`config.mk`:
```
export PLATFORM = asap7
export DESIGN_NAME = key_debounce_multi
export DESIGN_NICKNAME = d
export VERILOG_FILES = /design/src/rtl/key_pkg.sv /design/src/rtl/key_debounce_ch.sv /design/src/rtl/key_debounce_multi.sv
export SDC_FILE = /design/constraint.sdc
export NUM_CORES = 1
export LEC_CHECK = 0
export ABC_CLOCK_PERIOD_IN_PS = 595
export BUFFER_PORTS_ARGS = -buffer_cell BUFx4_ASAP7_75t_R
export CAP_MARGIN = 20
export CORE_ASPECT_RATIO = 1.1
export CORE_MARGIN = 2
export CORE_UTILIZATION = 40
export CORNER = WC
export DETAILED_ROUTE_END_ITERATION = 12
export GPL_ROUTABILITY_DRIVEN = 1
export PLACE_DENSITY = 0.67
export SYNTH_ARGS = -nofsm -noshare
export SYNTH_HDL_FRONTEND = slang
export SYNTH_HIERARCHICAL = 1
export SYNTH_MINIMUM_KEEP_SIZE = 0
export SYNTH_SLANG_ARGS = --single-unit
```
`constraint.sdc`:
```
# times in ps, capacitances in fF
create_clock -name clk -period 595 [get_ports clk]
set_input_delay 59.5 -clock clk [delete_from_list [all_inputs] [get_ports clk]]
set_output_delay 59.5 -clock clk [all_outputs]
set_load 10 [all_outputs]
```
`src/rtl/key_pkg.sv`:
```
// Shared definitions for the key debouncer family: FSM encoding, default timing
// constants and the per-channel event bundle.
package key_pkg;

    typedef enum logic [1:0] {
        IDLE        = 2'b00,
        PRESS_DEB   = 2'b01,
        HELD        = 2'b10,
        RELEASE_DEB = 2'b11
    } key_state_e;

    localparam int unsigned DEB_20MS_50M = 32'd1_000_000;
    localparam int unsigned LONG_1S_50M  = 32'd50_000_000;

    typedef struct packed {
        logic level;
        logic press;
        logic rls;
        logic hold_long;
    } key_evt_t;

    // Counter width able to hold values up to num_states-1, never below one bit.
    function automatic int unsigned cnt_width(input int unsigned num_states);
        return (num_states > 32'd1) ? 32'($clog2(num_states)) : 32'd1;
    endfunction

endpackage

```
`src/rtl/key_debounce_ch.sv`:
```
// One key channel: two-flop synchroniser, polarity normalisation, debounce FSM
// with stability counter and a saturating hold counter for long-press detection.
module key_debounce_ch
    import key_pkg::*;
#(
    parameter int unsigned DEB_CYCLES  = DEB_20MS_50M,
    parameter int unsigned LONG_CYCLES = LONG_1S_50M,
    parameter bit          ACTIVE_LOW  = 1'b1
) (
    input  logic     clk,
    input  logic     rst_n,
    input  logic     key_raw,
    output key_evt_t evt
);

    localparam int unsigned       DEB_W     = cnt_width(DEB_CYCLES);
    localparam int unsigned       HOLD_W    = cnt_width(LONG_CYCLES + 32'd1);
    localparam logic [DEB_W-1:0]  DEB_LAST  = DEB_W'(DEB_CYCLES - 32'd1);
    localparam logic [HOLD_W-1:0] HOLD_MAX  = HOLD_W'(LONG_CYCLES);
    localparam logic [HOLD_W-1:0] HOLD_FIRE = HOLD_W'(LONG_CYCLES - 32'd1);
    localparam bit                LONG_EN   = (LONG_CYCLES != 32'd0);

    logic              sync1;
    logic              sync2;
    logic              pressed_c;
    key_state_e        state;
    key_state_e        state_nxt;
    logic [DEB_W-1:0]  deb_cnt;
    logic [DEB_W-1:0]  deb_cnt_nxt;
    logic [HOLD_W-1:0] hold_cnt;
    logic [HOLD_W-1:0] hold_cnt_nxt;
    key_evt_t          evt_nxt;

    // Synchroniser presets to the released level so reset never looks like a press.
    always_ff @(posedge clk or negedge rst_n) begin
        if (!rst_n) begin
            sync1 <= ACTIVE_LOW;
            sync2 <= ACTIVE_LOW;
        end else begin
            sync1 <= key_raw;
            sync2 <= sync1;
        end
    end

    assign pressed_c = sync2 ^ ACTIVE_LOW;

    always_ff @(posedge clk or negedge rst_n) begin
        if (!rst_n) begin
            state    <= IDLE;
            deb_cnt  <= '0;
            hold_cnt <= '0;
            evt      <= '0;
        end else begin
            state    <= state_nxt;
            deb_cnt  <= deb_cnt_nxt;
            hold_cnt <= hold_cnt_nxt;
            evt      <= evt_nxt;
        end
    end

    always_comb begin
        state_nxt     = state;
        deb_cnt_nxt   = deb_cnt;
        hold_cnt_nxt  = hold_cnt;
        evt_nxt       = '0;
        evt_nxt.level = evt.level;

        // Hold time keeps running through release bounce so a long press still completes.
        if ((state == HELD) || (state == RELEASE_DEB)) begin
            if (hold_cnt != HOLD_MAX) begin
                hold_cnt_nxt = hold_cnt + HOLD_W'(1);
            end
            evt_nxt.hold_long = LONG_EN && (hold_cnt == HOLD_FIRE);
        end

        case (state)
            IDLE: begin
                if (pressed_c) begin
                    state_nxt   = PRESS_DEB;
                    deb_cnt_nxt = '0;
                end
            end
            PRESS_DEB: begin
                if (!pressed_c) begin
                    state_nxt = IDLE;
                end else if (deb_cnt == DEB_LAST) begin
                    state_nxt     = HELD;
                    evt_nxt.press = 1'b1;
                    evt_nxt.level = 1'b1;
                    hold_cnt_nxt  = '0;
                end else begin
                    deb_cnt_nxt = deb_cnt + DEB_W'(1);
                end
            end
            HELD: begin
                if (!pressed_c) begin
                    state_nxt   = RELEASE_DEB;
                    deb_cnt_nxt = '0;
                end
            end
            RELEASE_DEB: begin
                if (pressed_c) begin
                    state_nxt = HELD;
                end else if (deb_cnt == DEB_LAST) begin
                    state_nxt     = IDLE;
                    evt_nxt.rls   = 1'b1;
                    evt_nxt.level = 1'b0;
                end else begin
                    deb_cnt_nxt = deb_cnt + DEB_W'(1);
                end
            end
            default: state_nxt = IDLE;
        endcase
    end

endmodule

```
`src/rtl/key_debounce_multi.sv`:
```
// Multi-channel key debouncer: NUM_KEYS independent channels, each reporting a
// debounced level and one-cycle press, release and long-press pulses.
module key_debounce_multi
    import key_pkg::*;
#(
    parameter int unsigned NUM_KEYS    = 4,
    parameter int unsigned DEB_CYCLES  = DEB_20MS_50M,
    parameter int unsigned LONG_CYCLES = LONG_1S_50M,
    parameter bit          ACTIVE_LOW  = 1'b1
) (
    input  logic                clk,
    input  logic                rst_n,
    input  logic [NUM_KEYS-1:0] key_in,
    output logic [NUM_KEYS-1:0] key_level,
    output logic [NUM_KEYS-1:0] key_press,
    output logic [NUM_KEYS-1:0] key_release,
    output logic [NUM_KEYS-1:0] key_long
);

    for (genvar i = 0; i < NUM_KEYS; i++) begin : g_ch
        key_evt_t evt;

        key_debounce_ch #(
            .DEB_CYCLES  (DEB_CYCLES),
            .LONG_CYCLES (LONG_CYCLES),
            .ACTIVE_LOW  (ACTIVE_LOW)
        ) u_ch (
            .clk     (clk),
            .rst_n   (rst_n),
            .key_raw (key_in[i]),
            .evt     (evt)
        );

        assign key_level[i]   = evt.level;
        assign key_press[i]   = evt.press;
        assign key_release[i] = evt.rls;
        assign key_long[i]    = evt.hold_long;
    end

endmodule

```
* Word level (Yosys, flattened, before mapping) *
Cells that the tools add are included.

operators by class
  reductions and logical operators = 24
  equality and inequality tests = 56
  multiplexer cells = 112
  $add $sub $neg = 8

operators by type and width
  kind                                                    number
  2-to-1 mux 26 bit                                       20
  2-to-1 mux 20 bit                                       20
  case mux 20 bit (4 select lines)                        4
  adder 26 x 1 -> 26 bit (second input constant)          4
  == test 26 bit (second input constant)                  4
  inequality test 26 bit (second input constant)          4
  adder 20 x 1 -> 20 bit (second input constant)          4
  == test 20 bit (second input constant)                  4
  2-to-1 mux 2 bit                                        32
  case mux 2 bit (4 select lines)                         4
  AND reduction 4 bit                                     8
  2-to-1 mux 1 bit                                        28
  inequality test 2 x 1 -> 1 bit (second input constant)  12
  inequality test 2 bit (second input constant)           12
  AND reduction 5 bit                                     4
  == test 2 bit (second input constant)                   8
  inequality test 3 x 1 -> 1 bit (second input constant)  4
  inequality test 3 bit (second input constant)           4
  == test 2 x 1 -> 1 bit (second input constant)          4
  zero test 2 bit                                         4
  case mux 1 bit (2 select lines)                         4
  nonzero test 2 bit                                      4
  logical OR 1 bit                                        4

storage, ports and cells
  logic and storage cells = 236
  input bits = 6
  bits in registers = 216

* Logic depth before layout (Yosys ltp) *
Gate-level depths: netlist of the first run.

  depth in word-level cells = 6
  mapped depth = 8
  mapped depth without buffers = 6

* Modules after synthesis *
Netlist of the first run, hierarchy kept.

modules (own cells, without submodules)
  module                               instances  cells each  area each (sq um)
  key_debounce_ch at g_ch[0].u_ch ...  3          260         40.460
  key_debounce_ch at g_ch[3].u_ch      1          249         39.935

* Least setup slack after synthesis of the first run *
Ideal clock, no wire load.

  kind = reg2reg
  start point = register g_ch[3].u_ch.hold_cnt[0]
  end point = register g_ch[3].u_ch.hold_cnt[24]
  stages on the path, launching flop included = 7
  clock period less this slack = 535.6 ps
  buffers on the path = 1
  slack = 59.4 ps
  data required time = 562.6 ps
  arrival time = 503.1 ps
  path through = DFFASRHQNx1 -> OR5x2 -> OR4x2 -> OR4x1 -> XOR2x2 -> OA211x2 -> BUFx6f

on the way
  cells in the longest elaborated chain, start to end = 6

RTL lines
  item                                                              RTL line                                      text
  from (decl)                                                       key_debounce_ch.sv:30                         logic [HOLD_W-1:0] hold_cnt;
  from (signal assigned)                                            key_debounce_ch.sv:56                         hold_cnt <= hold_cnt_nxt;
  adder 26 x 1 -> 26 bit or inequality test 26 bit (tied branches)  key_debounce_ch.sv:71, key_debounce_ch.sv:70
  2-to-1 mux 26 bit *                                               key_debounce_ch.sv:70                         if (hold_cnt != HOLD_MAX) begin
  2-to-1 mux 26 bit *                                               key_debounce_ch.sv:69                         if ((state == HELD) || (state == RELEASE_DEB)) begin
  2-to-1 mux 26 bit                                                 key_debounce_ch.sv:86                         end else if (deb_cnt == DEB_LAST) begin
  2-to-1 mux 26 bit                                                 key_debounce_ch.sv:84                         if (!pressed_c) begin
  2-to-1 mux 26 bit *                                               key_debounce_ch.sv:76                         case (state)
  via g_ch[3].u_ch.hold_cnt_nxt[24]                                 key_debounce_ch.sv:31                         logic [HOLD_W-1:0] hold_cnt_nxt;

Mark *: on every way through the listed nets, which the timed path passes. The rest lies on a longest branch.
A chain may end at the register's enable or synchronous reset.

* Worst setup path in the final report of the first run *
  start point = register g_ch[3].u_ch.hold_cnt[1]
  end point = register g_ch[3].u_ch.hold_cnt[22]

Same word-level chain as after synthesis.

==> key figures, run 1 <==
Setup path
  • Crit path cell chain: OR5x2, OR4x2, OR5x2, XOR2x2, AND2x2
  • Worst-path maximum fanout: 7
  • Worst path max stage delay: 112 ps
  • Critical setup path kind: reg2reg
  • Worst path required time: 709 ps
  • CP dominant cell by count: OR5x2
  • Worst R2R Start: g_ch[3].u_ch/hold_cnt[1]
  • Worst Path Buf+Inv: 0
  • CP startpoint: g_ch[3].u_ch/hold_cnt[1]
  • Setup crit end kind: register
  • CP arrival: 645 ps
  • Setup crit start kind: register
  • Worst path top cell family by delay: simple AND/OR/NAND/NOR gates
  • Crit-path slowest cell: DFFASRHQNx1

Clocking
  • CTS tree: built
  • Inserted Clock Buffers: 27
  • CTS Root Cell: BUFx4
  • H-tree Lvls: 1
  • Worst skew pair latency: 145 ps
  • Clk sinks: 216
  • CTS max path bufs: 3
  • Clock-pin transition on the worst setup and hold timing paths: 24 ps

Floorplanning
  • Starting density of the core: 40.70%
  • Die Width: 23.15 um
  • Die Ht: 25.06 um
  • Ports: 22
  • Core ar.: 396.3 um^2
  • DIE AREA: 580.1 um^2
  • Num rows: 77

Layout
  • Util after Layout: 46.43%
  • Ant. Diodes: 0
  • Final net count: 1,296
  • Fin area: 184.0 um^2
  • Synth-to-Final Area Change: 14.06%
  • Share of cells above drive strength 1: 24.05%

Power
  • Internal power: 0.3732 mW
  • Sequential fraction of design power: 38.2%
  • Comb pwr share: 6.6%
  • Maximum VDD drop: 1.274 mV
  • Pwr Total: 0.5240 mW
  • PD cells: 2848 mW/mm^2
  • Sw Ratio: 28.41%
  • P_leak: 1888 nW
  • Clock Power Share: 55.2%
  • Psw: 0.1489 mW

Outcome
  • Status: completed

Timing
  • Setup WS post-layout: 63.34 ps
  • Clock Skews: 12.13 ps
  • Slew Limit Fails: 0
  • Final Hold Fails: 0
  • Maximum clock rate: 1881 MHz
  • Setup Viol. Count Final: 0
  • Slew Limit Headroom: 19.85%
  • RSZ-0062 raised after global routing: false
  • Slew @ Worst Pin: 256.5 ps
  • Fin Setup TNS: 0 ps
  • Min cycle time layout: 531.7 ps
  • Final period util: 89.35%

Placed design
  • Port Buf Inserts: 21
  • Dpl ws: 71.02 ps
  • DP Wirelength: 1.757 mm
  • Placed Area: 175.3 um^2
  • Global placer's final weighted congestion: 0.5571

Detailed routing
  • Wl on M2: 1.016 mm
  • DR DRC count: 0
  • Initial DRC count: 206
  • M3 Routed Length: 1.323 mm
  • Routed len/inst: 1.740 um
  • Post-route ant nets: 0
  • M4 WL: 145 um
  • Drt via density: 6.974
  • Vias: 10,210
  • TritonRoute pass-1 iters: 4
  • Final wirelength: 2.547 mm

Yosys
  • Main combinational cell family by area after synthesis: simple AND/OR/NAND/NOR gates
  • Adder-cell share of the synthesized area: 0%
  • Compound-Gate Fraction of Synth Area: 9.544%
  • Ys flop type: DFFASRHQNx1
  • Mean Syn Cell Area: 0.1568 um^2
  • Mapped Area: 161.3 um^2
  • Sequential share of the synthesized area: 50.76%
  • XOR/XNOR Fraction of Synth Area: 4.971%
  • Mapped Cells: 1,029
  • Synth Register Bits: 216
  • Ys Warns: 36
  • Distinct cells, synth: 34
  • Fraction of registers with async set/reset: 100.0%
  • Simple-gate area share of the yosys netlist: 30.08%

Global routing
  • Global-route wire length before repair: 4.252 mm
  • Largest net degree at the start of global routing: 74
  • Grt total ovfl: 0
  • Vias in the first global route: 9,348
  • Tot GR Track Use: 5.230%

Hold path
  • Hold Path Class: in2async

Run
  • Max Cap Viol: 0
[power groups by stage]
stage	Combinational, mW	Clock, mW	Sequential, mW
6_report	0.0346	0.289	0.200
5_1_grt	0.0372	0.308	0.200
4_1_cts	0.0345	0.295	0.200
3_5_place_dp	0.0325	0	0.205
3_3_place_gp	0.0323	0	0.205
2_1_floorplan	0.0229	0	0.205
[metal layers]
metal	GRT usage (%)	vias to the layer above	part of all wire, %
M1	-	3930	-
M2	11.98	5896	40
M3	11.16	323	52
M4	1.247	61	5.7
M5	1.017	0	2.4
M6	0	0	0
M7	0	-	0
[worst reg2reg max path, stage by stage (launching register included)]
cell and delay, ps:
DFFASRHQNx1 112, OR5x2 108, OR4x2 94, OR5x2 102
XOR2x2 57, AND2x2 28
[state kept, by name, summed over array words and instances, names as in the netlist]
name / flops
g_ch.u_ch/hold_cnt: 104
g_ch.u_ch/evt: 16
g_ch.u_ch/deb_cnt: 80
g_ch.u_ch/sync1: 4
g_ch.u_ch/sync2: 4
g_ch.u_ch/state: 8
[cells in the mapped netlist (23+ instances only)]
| cell type | instances | area share, % |
|---|---|---|
| DFFASRHQNx1 | 216 | 51 |
| AND4x1 | 27 | 1.7 |
| OAI21x1 | 64 | 4.6 |
| AND3x1 | 99 | 5.4 |
| OR4x2 | 23 | 1.7 |
| OR3x1 | 72 | 3.9 |
| NAND2x1 | 63 | 3.4 |
| XOR2x2 | 33 | 3.3 |
| OR2x2 | 29 | 1.6 |
| OR4x1 | 48 | 3.0 |
| BUFx2 | 27 | 1.2 |
| AND2x2 | 54 | 2.9 |
| INVx1 | 83 | 2.3 |
[layout make-up]
cell class | count | area [um^2]
fillers | 1937 | 212.3
flip-flops and latches | 216 | 81.88
multi-input cells | 684 | 71.94
tie cells | 216 | 9.448
clock buffers | 41 | 6.561
repair buffers | 59 | 5.278
well taps | 154 | 4.491
inverters | 86 | 3.805
clock inverters | 8 | 0.5978
[worst paths after layout]
kind | cells past startpoint | to | slack [ps]
worst max-delay path | 5 | g_ch[3].u_ch/hold_cnt[22] | 63
worst min-delay path | 5 | g_ch[0].u_ch/hold_cnt[6] | 17
worst max register to register | 5 | g_ch[3].u_ch/hold_cnt[22] | 63
worst min register to register | 1 | g_ch[2].u_ch/sync2 | 68
min in group clk | 5 | g_ch[3].u_ch/sync1 | 33
max in group asynchronous | 5 | g_ch[1].u_ch/sync1 | 440
[cell usage in the layout (no fill, tap or decap), types with 3 or more instances in the layout]
cell	count
OR5x2	3
BUFx2	37
OR2x2	29
OA211x2	18
NOR3x1	10
OR2x4	8
XNOR2x2	17
INVx2	3
BUFx3	3
NOR2x1	17
OR3x1	72
AND2x2	54
AOI21x1	17
OR4x2	23
XOR2x2	33
AND3x4	3
AO21x1	20
BUFx10	5
AND3x1	99
OR5x1	9
BUFx8	30
AOI211x1	6
NAND3x1	9
OAI21x1	64
INVx1	83
OR4x1	48
OA21x2	8
NAND2x1	63
TIEHIx1	216
AND5x1	19
AND3x2	7
DFFASRHQNx1	216
INVx3	7
AND4x1	27
BUFx4	23
[metrics by stage]
stage               cells  hold slack, ps
floorplan            1241           16.66
global placement     1395           67.78
detailed placement   1395           68.03
CTS                  1463           2.745
global route         1464           8.711
finish               1464           17.47
[what timing repair did]
item,4_1_cts,5_1_grt
hold buffers,19,1
hold endpoints to repair,77,1
setup buffers,0,0
[kinds of logic (layout without fill, tap and decap cells)]
group                     Yosys count  count (layout)
buffers and inverters             125             194
DFF                               216             216
xor gates and xnor gates           50              50
and+or+nand+nor                   500             500
other                               4             216
AOI/OAI and AO/OA                 134             134
Power figures use the tool's default switching activity.
==> inputs of run 2 (changes only) <==
--- a/config.mk
+++ b/config.mk
@@ -15,6 +15,7 @@
 export DETAILED_ROUTE_END_ITERATION = 12
 export GPL_ROUTABILITY_DRIVEN = 1
 export PLACE_DENSITY = 0.67
+export REMOVE_ABC_BUFFERS = 1
 export SYNTH_ARGS = -nofsm -noshare
 export SYNTH_HDL_FRONTEND = slang
 export SYNTH_HIERARCHICAL = 1
==> key figures, run 2 (synthesis gave the netlist of run 1 again) <==
Floorplanning
  • Core ar.: 396.3 um^2 (unchanged)
  • Num rows: 77 (unchanged)
  • Ports: 22 (unchanged)
  • Die Width: 23.15 um (unchanged)
  • Starting density of the core: 40.70% (unchanged)
  • DIE AREA: 580.1 um^2 (unchanged)
  • Die Ht: 25.06 um (unchanged)

Detailed routing
  • Vias: 10,350 (+1.4%)
  • DR DRC count: 0 (unchanged)
  • Initial DRC count: 315 (+53%)
  • Drt via density: 6.987 (+0.19%)
  • TritonRoute pass-1 iters: 4 (unchanged)
  • Final wirelength: 2.586 mm (+1.5%)
  • Routed len/inst: 1.746 um (+0.37%)
  • Post-route ant nets: 0 (unchanged)

Hold path
  • Hold Path Class: in2async

Timing
  • Setup WS post-layout: 59.44 ps (-3.908 ps)
  • Slew @ Worst Pin: 260.0 ps (+3.513 ps)
  • Clock Skews: 15.66 ps (+3.531 ps)
  • Min cycle time layout: 535.6 ps (+3.908 ps)
  • Slew Limit Fails: 0 (unchanged)
  • RSZ-0062 raised after global routing: false
  • Fin Setup TNS: 0 ps (unchanged)
  • Maximum clock rate: 1867 MHz (-0.73%)
  • Final period util: 90.01% (+0.66 points)
  • Final Hold Fails: 0 (unchanged)
  • Slew Limit Headroom: 18.75% (-1.1 points)
  • Setup Viol. Count Final: 0 (unchanged)

Layout
  • Seq. cell area: 81.88 um^2 (unchanged)
  • Share of cells above drive strength 1: 25.02% (+0.97 points)
  • Post-Layout Cell Count: 1,481 (+1.2%)
  • FILL cells: 1,949 (+0.62%)
  • Most frequent cells in the layout: DFFASRHQNx1 (216), TIEHIx1 (216), AND3x1 (99)
  • Largest registers: g_ch.u_ch/hold_cnt x104, g_ch.u_ch/deb_cnt x80, g_ch.u_ch/evt x16
  • Final net count: 1,314 (+1.4%)
  • Biggest register: g_ch.u_ch/hold_cnt
  • Largest register FFs: 104 (unchanged)
  • Area of the multi-input gates: 71.94 um^2 (unchanged)
  • Synth-to-Final Area Change: 14.93%
  • Ant. Diodes: 0 (unchanged)

Setup path
  • Critical setup path kind: reg2reg
  • Worst path required time: 708 ps (about the same)
  • CP dominant cell by count: OR5x2
  • Crit path cell chain: OR5x2, OR4x2, OR5x2, XOR2x2, AND2x2
  • Worst-path maximum fanout: 7 (unchanged)
  • Flop2flop setup slack: 59 ps (-4 ps)
  • Worst path max stage delay: 112 ps (about the same)
  • CP arrival: 649 ps (+3 ps)
  • Setup crit end kind: register
  • Crit-path slowest cell: DFFASRHQNx1
  • Setup crit start kind: register

Clocking
  • Worst skew pair latency: 149 ps (+4 ps)
  • CTS Root Cell: BUFx4
  • Clock-pin transition on the worst setup and hold timing paths: 24 ps (about the same)
  • CTS max path bufs: 3 (unchanged)
  • H-tree Lvls: 1 (unchanged)
  • CTS tree: built
  • Inserted Clock Buffers: 27 (unchanged)
  • Clk sinks: 216 (unchanged)

Placed design
  • Global placer's final weighted congestion: 0.5463 (-1.9%)
  • Port Buf Inserts: 21 (unchanged)
  • Placed Cells: 1,413 (+1.3%)
  • DP Wirelength: 1.776 mm (+1.1%)
  • Dpl ws: 68.48 ps (-2.537 ps)

Global routing
  • Tot GR Track Use: 5.378% (+0.15 points)
  • Global-route wire length before repair: 4.390 mm (+3.2%)
  • Largest net degree at the start of global routing: 78 (+5.4%)
  • Grt total ovfl: 0 (unchanged)
  • Vias in the first global route: 9,622 (+2.9%)

Power
  • PD cells: 2861 mW/mm^2 (+0.48%)
  • P_leak: 1915 nW (+1.4%)
  • Maximum VDD drop: 1.393 mV (+9.3%)

Outcome
  • Status: completed

Run
  • Max Cap Viol: 0 (unchanged)
==> run 2: changes by cell type in the layout (fill, tap and decap cells not counted), sizes merged <==
cell	delta
BUF	+24
INV	-7
==> run 2: repair_timing <==
action                    4_1_cts  5_1_grt
hold endpoints to repair       81        0
setup buffers                   0        0
hold buffers                   20        0
==> run 2: cell type report <==
type                            instances  share of cell area (%)
Clock buffer                           47                   3.877
Timing Repair Buffer                   77                   3.547
Clock inverter                          1                 0.03932
Multi-Input combinational cell        684                   38.80
Tie cell                              216                   5.096
Sequential cell                       216                   44.16
Inverter                               86                   2.053
Tap cell                              154                   2.422
==> run 2: stage by stage <==
step,cell area [um^2],util [%],hold WS (ps),power [mW]
floorplan,167.1,-,16.66,0.2264
global placement,176.6,44.56,67.47,0.2378
detailed placement,176.6,44.56,68.21,0.2381
CTS,185.4,46.78,15.21,0.5361
global route,185.4,46.78,11.67,0.5523
finish,185.4,46.78,20.58,0.5305
==> run 2: path summary, 6_finish.rpt <==
kind,from,endpoint,cells after the start
hold / removal,rst_n,g_ch[2].u_ch/hold_cnt[20],5
setup / recovery,g_ch[3].u_ch/hold_cnt[1],g_ch[3].u_ch/hold_cnt[22],5
hold reg to reg,g_ch[0].u_ch/sync1,g_ch[0].u_ch/sync2,1
setup reg to reg,g_ch[3].u_ch/hold_cnt[1],g_ch[3].u_ch/hold_cnt[22],5
min in group clk,key_in[1],g_ch[1].u_ch/sync1,5
max in group asynchronous,rst_n,g_ch[3].u_ch/sync1,5
==> run 2: power breakdown <==
| group | leakage, nW | internal (mW) | switching, mW |
|---|---|---|---|
| clock network | 134 | 0.178 | 0.116 |
| logic | 1380 | 0.0110 | 0.0240 |
| registers | 399 | 0.195 | 0.00388 |
==> run 2: critical path, delay by kind of cell, from the launching register on <==
kind / cells / cell delay, ps
AND/OR/NAND/NOR: 4 / 334
flip-flops: 1 / 112
XOR/XNOR: 1 / 56
==> run 2: metal layers <==
layer  routed length [um]  share of wire (%)  GRT usage, %  vias to the layer above
M5                     60                2.3         1.294                        0
M3                   1330                 51         11.48                      370
M4                    164                6.3         1.073                       45
M2                   1031                 40         12.27                     5968
M7                      0                  0             0                        -
M6                      0                  0             0                        0
M1                      -                  -             -                     3965
==> inputs of run 3 (changes only) <==
--- a/config.mk
+++ b/config.mk
@@ -9,7 +9,6 @@
 export BUFFER_PORTS_ARGS = -buffer_cell BUFx4_ASAP7_75t_R
 export CAP_MARGIN = 20
 export CORE_ASPECT_RATIO = 1.1
-export CORE_MARGIN = 2
 export CORE_UTILIZATION = 40
 export CORNER = WC
 export DETAILED_ROUTE_END_ITERATION = 12
==> key figures, run 3 (synthesis gave the netlist of run 1 again) <==
Outcome
  • Status: completed

Setup path
  • R2R Path End: g_ch[3].u_ch/hold_cnt[22]
  • Setup crit start kind: register
  • Flop2flop setup slack: 62 ps (+2 ps)
  • CP dominant cell by count: OR5x2
  • Critical setup path kind: reg2reg
  • Worst-path maximum fanout: 7 (unchanged)
  • R2R cell count: 5 (unchanged)
  • Crit-path slowest cell: DFFASRHQNx1
  • CP arrival: 645 ps (-3 ps)
  • Worst path max stage delay: 112 ps (about the same)
  • Worst R2R Start: g_ch[3].u_ch/hold_cnt[1]
  • Crit path cell chain: OR5x2, OR4x2, OR5x2, XOR2x2, AND2x2
  • Worst path required time: 707 ps (about the same)
  • Setup crit end kind: register

Timing
  • RSZ-0062 raised after global routing: false
  • Maximum clock rate: 1875 MHz (+0.39%)
  • Setup Viol. Count Final: 0 (unchanged)
  • Min cycle time layout: 533.5 ps (-2.094 ps)
  • Final period util: 89.66% (-0.35 points)
  • Slew Limit Headroom: 16.68% (-2.1 points)
  • Slew Limit Fails: 0 (unchanged)
  • Clock Skews: 12.18 ps (-3.480 ps)
  • Final Hold Fails: 0 (unchanged)
  • Slew @ Worst Pin: 266.6 ps (+6.622 ps)
  • Fin Setup TNS: 0 ps (unchanged)
  • Setup WS post-layout: 61.53 ps (+2.094 ps)

Floorplanning
  • Ports: 22 (unchanged)
  • Starting density of the core: 40.59% (-0.12 points)
  • Die Width: 21.15 um (-8.6%)
  • Core ar.: 397.4 um^2 (+0.28%)
  • DIE AREA: 487.7 um^2 (-16%)
  • Num rows: 77 (unchanged)
  • Die Ht: 23.06 um (-8.0%)

Layout
  • Util after Layout: 46.81% (about the same)
  • Synth-to-Final Area Change: 15.33%
  • FILL cells: 1,921 (-1.4%)
  • Most frequent cells in the layout: DFFASRHQNx1 (216), TIEHIx1 (216), AND3x1 (99)
  • Share of cells above drive strength 1: 24.85% (-0.17 points)
  • Biggest register: g_ch.u_ch/hold_cnt
  • Largest registers: g_ch.u_ch/hold_cnt x104, g_ch.u_ch/deb_cnt x80, g_ch.u_ch/evt x16
  • Largest register FFs: 104 (unchanged)
  • Area of the multi-input gates: 71.94 um^2 (unchanged)
  • Final net count: 1,308 (-0.46%)
  • Post-Layout Cell Count: 1,478 (-0.20%)
  • Ant. Diodes: 0 (unchanged)
  • Seq. cell area: 81.88 um^2 (unchanged)

Detailed routing
  • Drt via density: 6.939 (-0.69%)
  • Vias: 10,260 (-0.89%)
  • Initial DRC count: 280 (-11%)
  • DR DRC count: 0 (unchanged)
  • TritonRoute pass-1 iters: 6 (+2)
  • Routed len/inst: 1.747 um (about the same)
  • Post-route ant nets: 0 (unchanged)
  • Final wirelength: 2.582 mm (-0.15%)

Placed design
  • Port Buf Inserts: 21 (unchanged)
  • DP Wirelength: 1.780 mm (+0.22%)
  • Global placer's final weighted congestion: 0.5663 (+3.7%)
  • Placed Cells: 1,406 (-0.50%)
  • Dpl ws: 70.14 ps (+1.657 ps)

Global routing
  • Grt total ovfl: 0 (unchanged)
  • Global-route wire length before repair: 4.367 mm (-0.52%)
  • Largest net degree at the start of global routing: 82 (+5.1%)
  • Tot GR Track Use: 6.393% (+1.0 points)
  • Vias in the first global route: 9,658 (+0.37%)

Run
  • Max Cap Viol: 0 (unchanged)

Clocking
  • Clock-pin transition on the worst setup and hold timing paths: 23 ps (about the same)
  • CTS max path bufs: 3 (unchanged)
  • Worst skew pair latency: 149 ps (about the same)
  • H-tree Lvls: 1 (unchanged)
  • Clk sinks: 216 (unchanged)
  • CTS Root Cell: BUFx4
  • Inserted Clock Buffers: 28 (+3.7%)
  • CTS tree: built

Power
  • Maximum VDD drop: 1.260 mV (-9.5%)
  • Pwr Total: 0.5629 mW (+6.1%)
  • P_leak: 1932 nW (+0.91%)
  • PD cells: 3026 mW/mm^2 (+5.7%)

Hold path
  • Hold Path Class: in2async
## run 3: cell types whose count changed in the layout (fill, tap and decap cells not counted)
cell / change
INVx4: +2
BUFx8: +5
BUFx24: +1
BUFx5: +1
BUFx2: -16
INVx3: +2
BUFx3: +3
BUFx10: -1
## run 3: metrics by stage
| stage | hold WS (ps) | cell area (um^2) |
|---|---|---|
| after floorplan | 16.66 | 167.1 |
| after global placement | 67.89 | 176.2 |
| after detailed placement | 68.89 | 176.2 |
| after CTS | 16.63 | 186.0 |
| after global routing | 14.86 | 186.0 |
| final | 23.01 | 186.0 |
## run 3: report_power, final
group          total, mW  switching, mW  internal, mW
Clock              0.328          0.123         0.204
Combinational     0.0356         0.0237        0.0106
Sequential         0.200        0.00428         0.195
Total              0.563          0.151         0.410
## run 3: critical path: cells and delay by family, from the launching register on
| kind | cells | cell delay [ps] |
|---|---|---|
| AND/OR/NAND/NOR | 4 | 329 |
| flip-flops | 1 | 112 |
| XOR/XNOR | 1 | 56 |
## run 3: area by class of cell
type,instances,area share (%)
clock inverter,5,0.2116
timing repair buffer,70,3.307
tie,216,5.078
multi-input combinational,684,38.67
tap,154,2.414
sequential,216,44.01
inverter,86,2.045
clock buffer,47,4.263
## run 3: routing by layer
| metal | global-route usage, % | wire length [um] | vias up |
|---|---|---|---|
| M1 | - | - | 3956 |
| M2 | 15.02 | 1048 | 5890 |
| M3 | 13.48 | 1322 | 356 |
| M4 | 1.100 | 148 | 54 |
| M5 | 1.555 | 62 | 0 |
| M6 | 0 | 0 | 0 |
| M7 | 0 | 0 | - |
## run 3: worst max-delay path by stage
stage                                      endpoint                startpoint  slack (ps)  cells after the start
after floorplan           g_ch[3].u_ch/hold_cnt[19]   g_ch[3].u_ch/deb_cnt[0]          72                      5
after global placement    g_ch[3].u_ch/hold_cnt[22]  g_ch[3].u_ch/hold_cnt[1]          76                      5
after detailed placement  g_ch[3].u_ch/hold_cnt[22]  g_ch[3].u_ch/hold_cnt[1]          70                      5
after CTS                 g_ch[3].u_ch/hold_cnt[22]  g_ch[3].u_ch/hold_cnt[1]          62                      5
after global routing      g_ch[3].u_ch/hold_cnt[22]  g_ch[3].u_ch/hold_cnt[1]          52                      5
final                     g_ch[3].u_ch/hold_cnt[22]  g_ch[3].u_ch/hold_cnt[1]          62                      5
## run 3: what timing repair did
item / CTS / global route
endpoints found under the hold margin: 85 / 0
setup buffers: 0 / 0
hold buffers: 20 / 0
setup endpoints to repair: 0 / 0
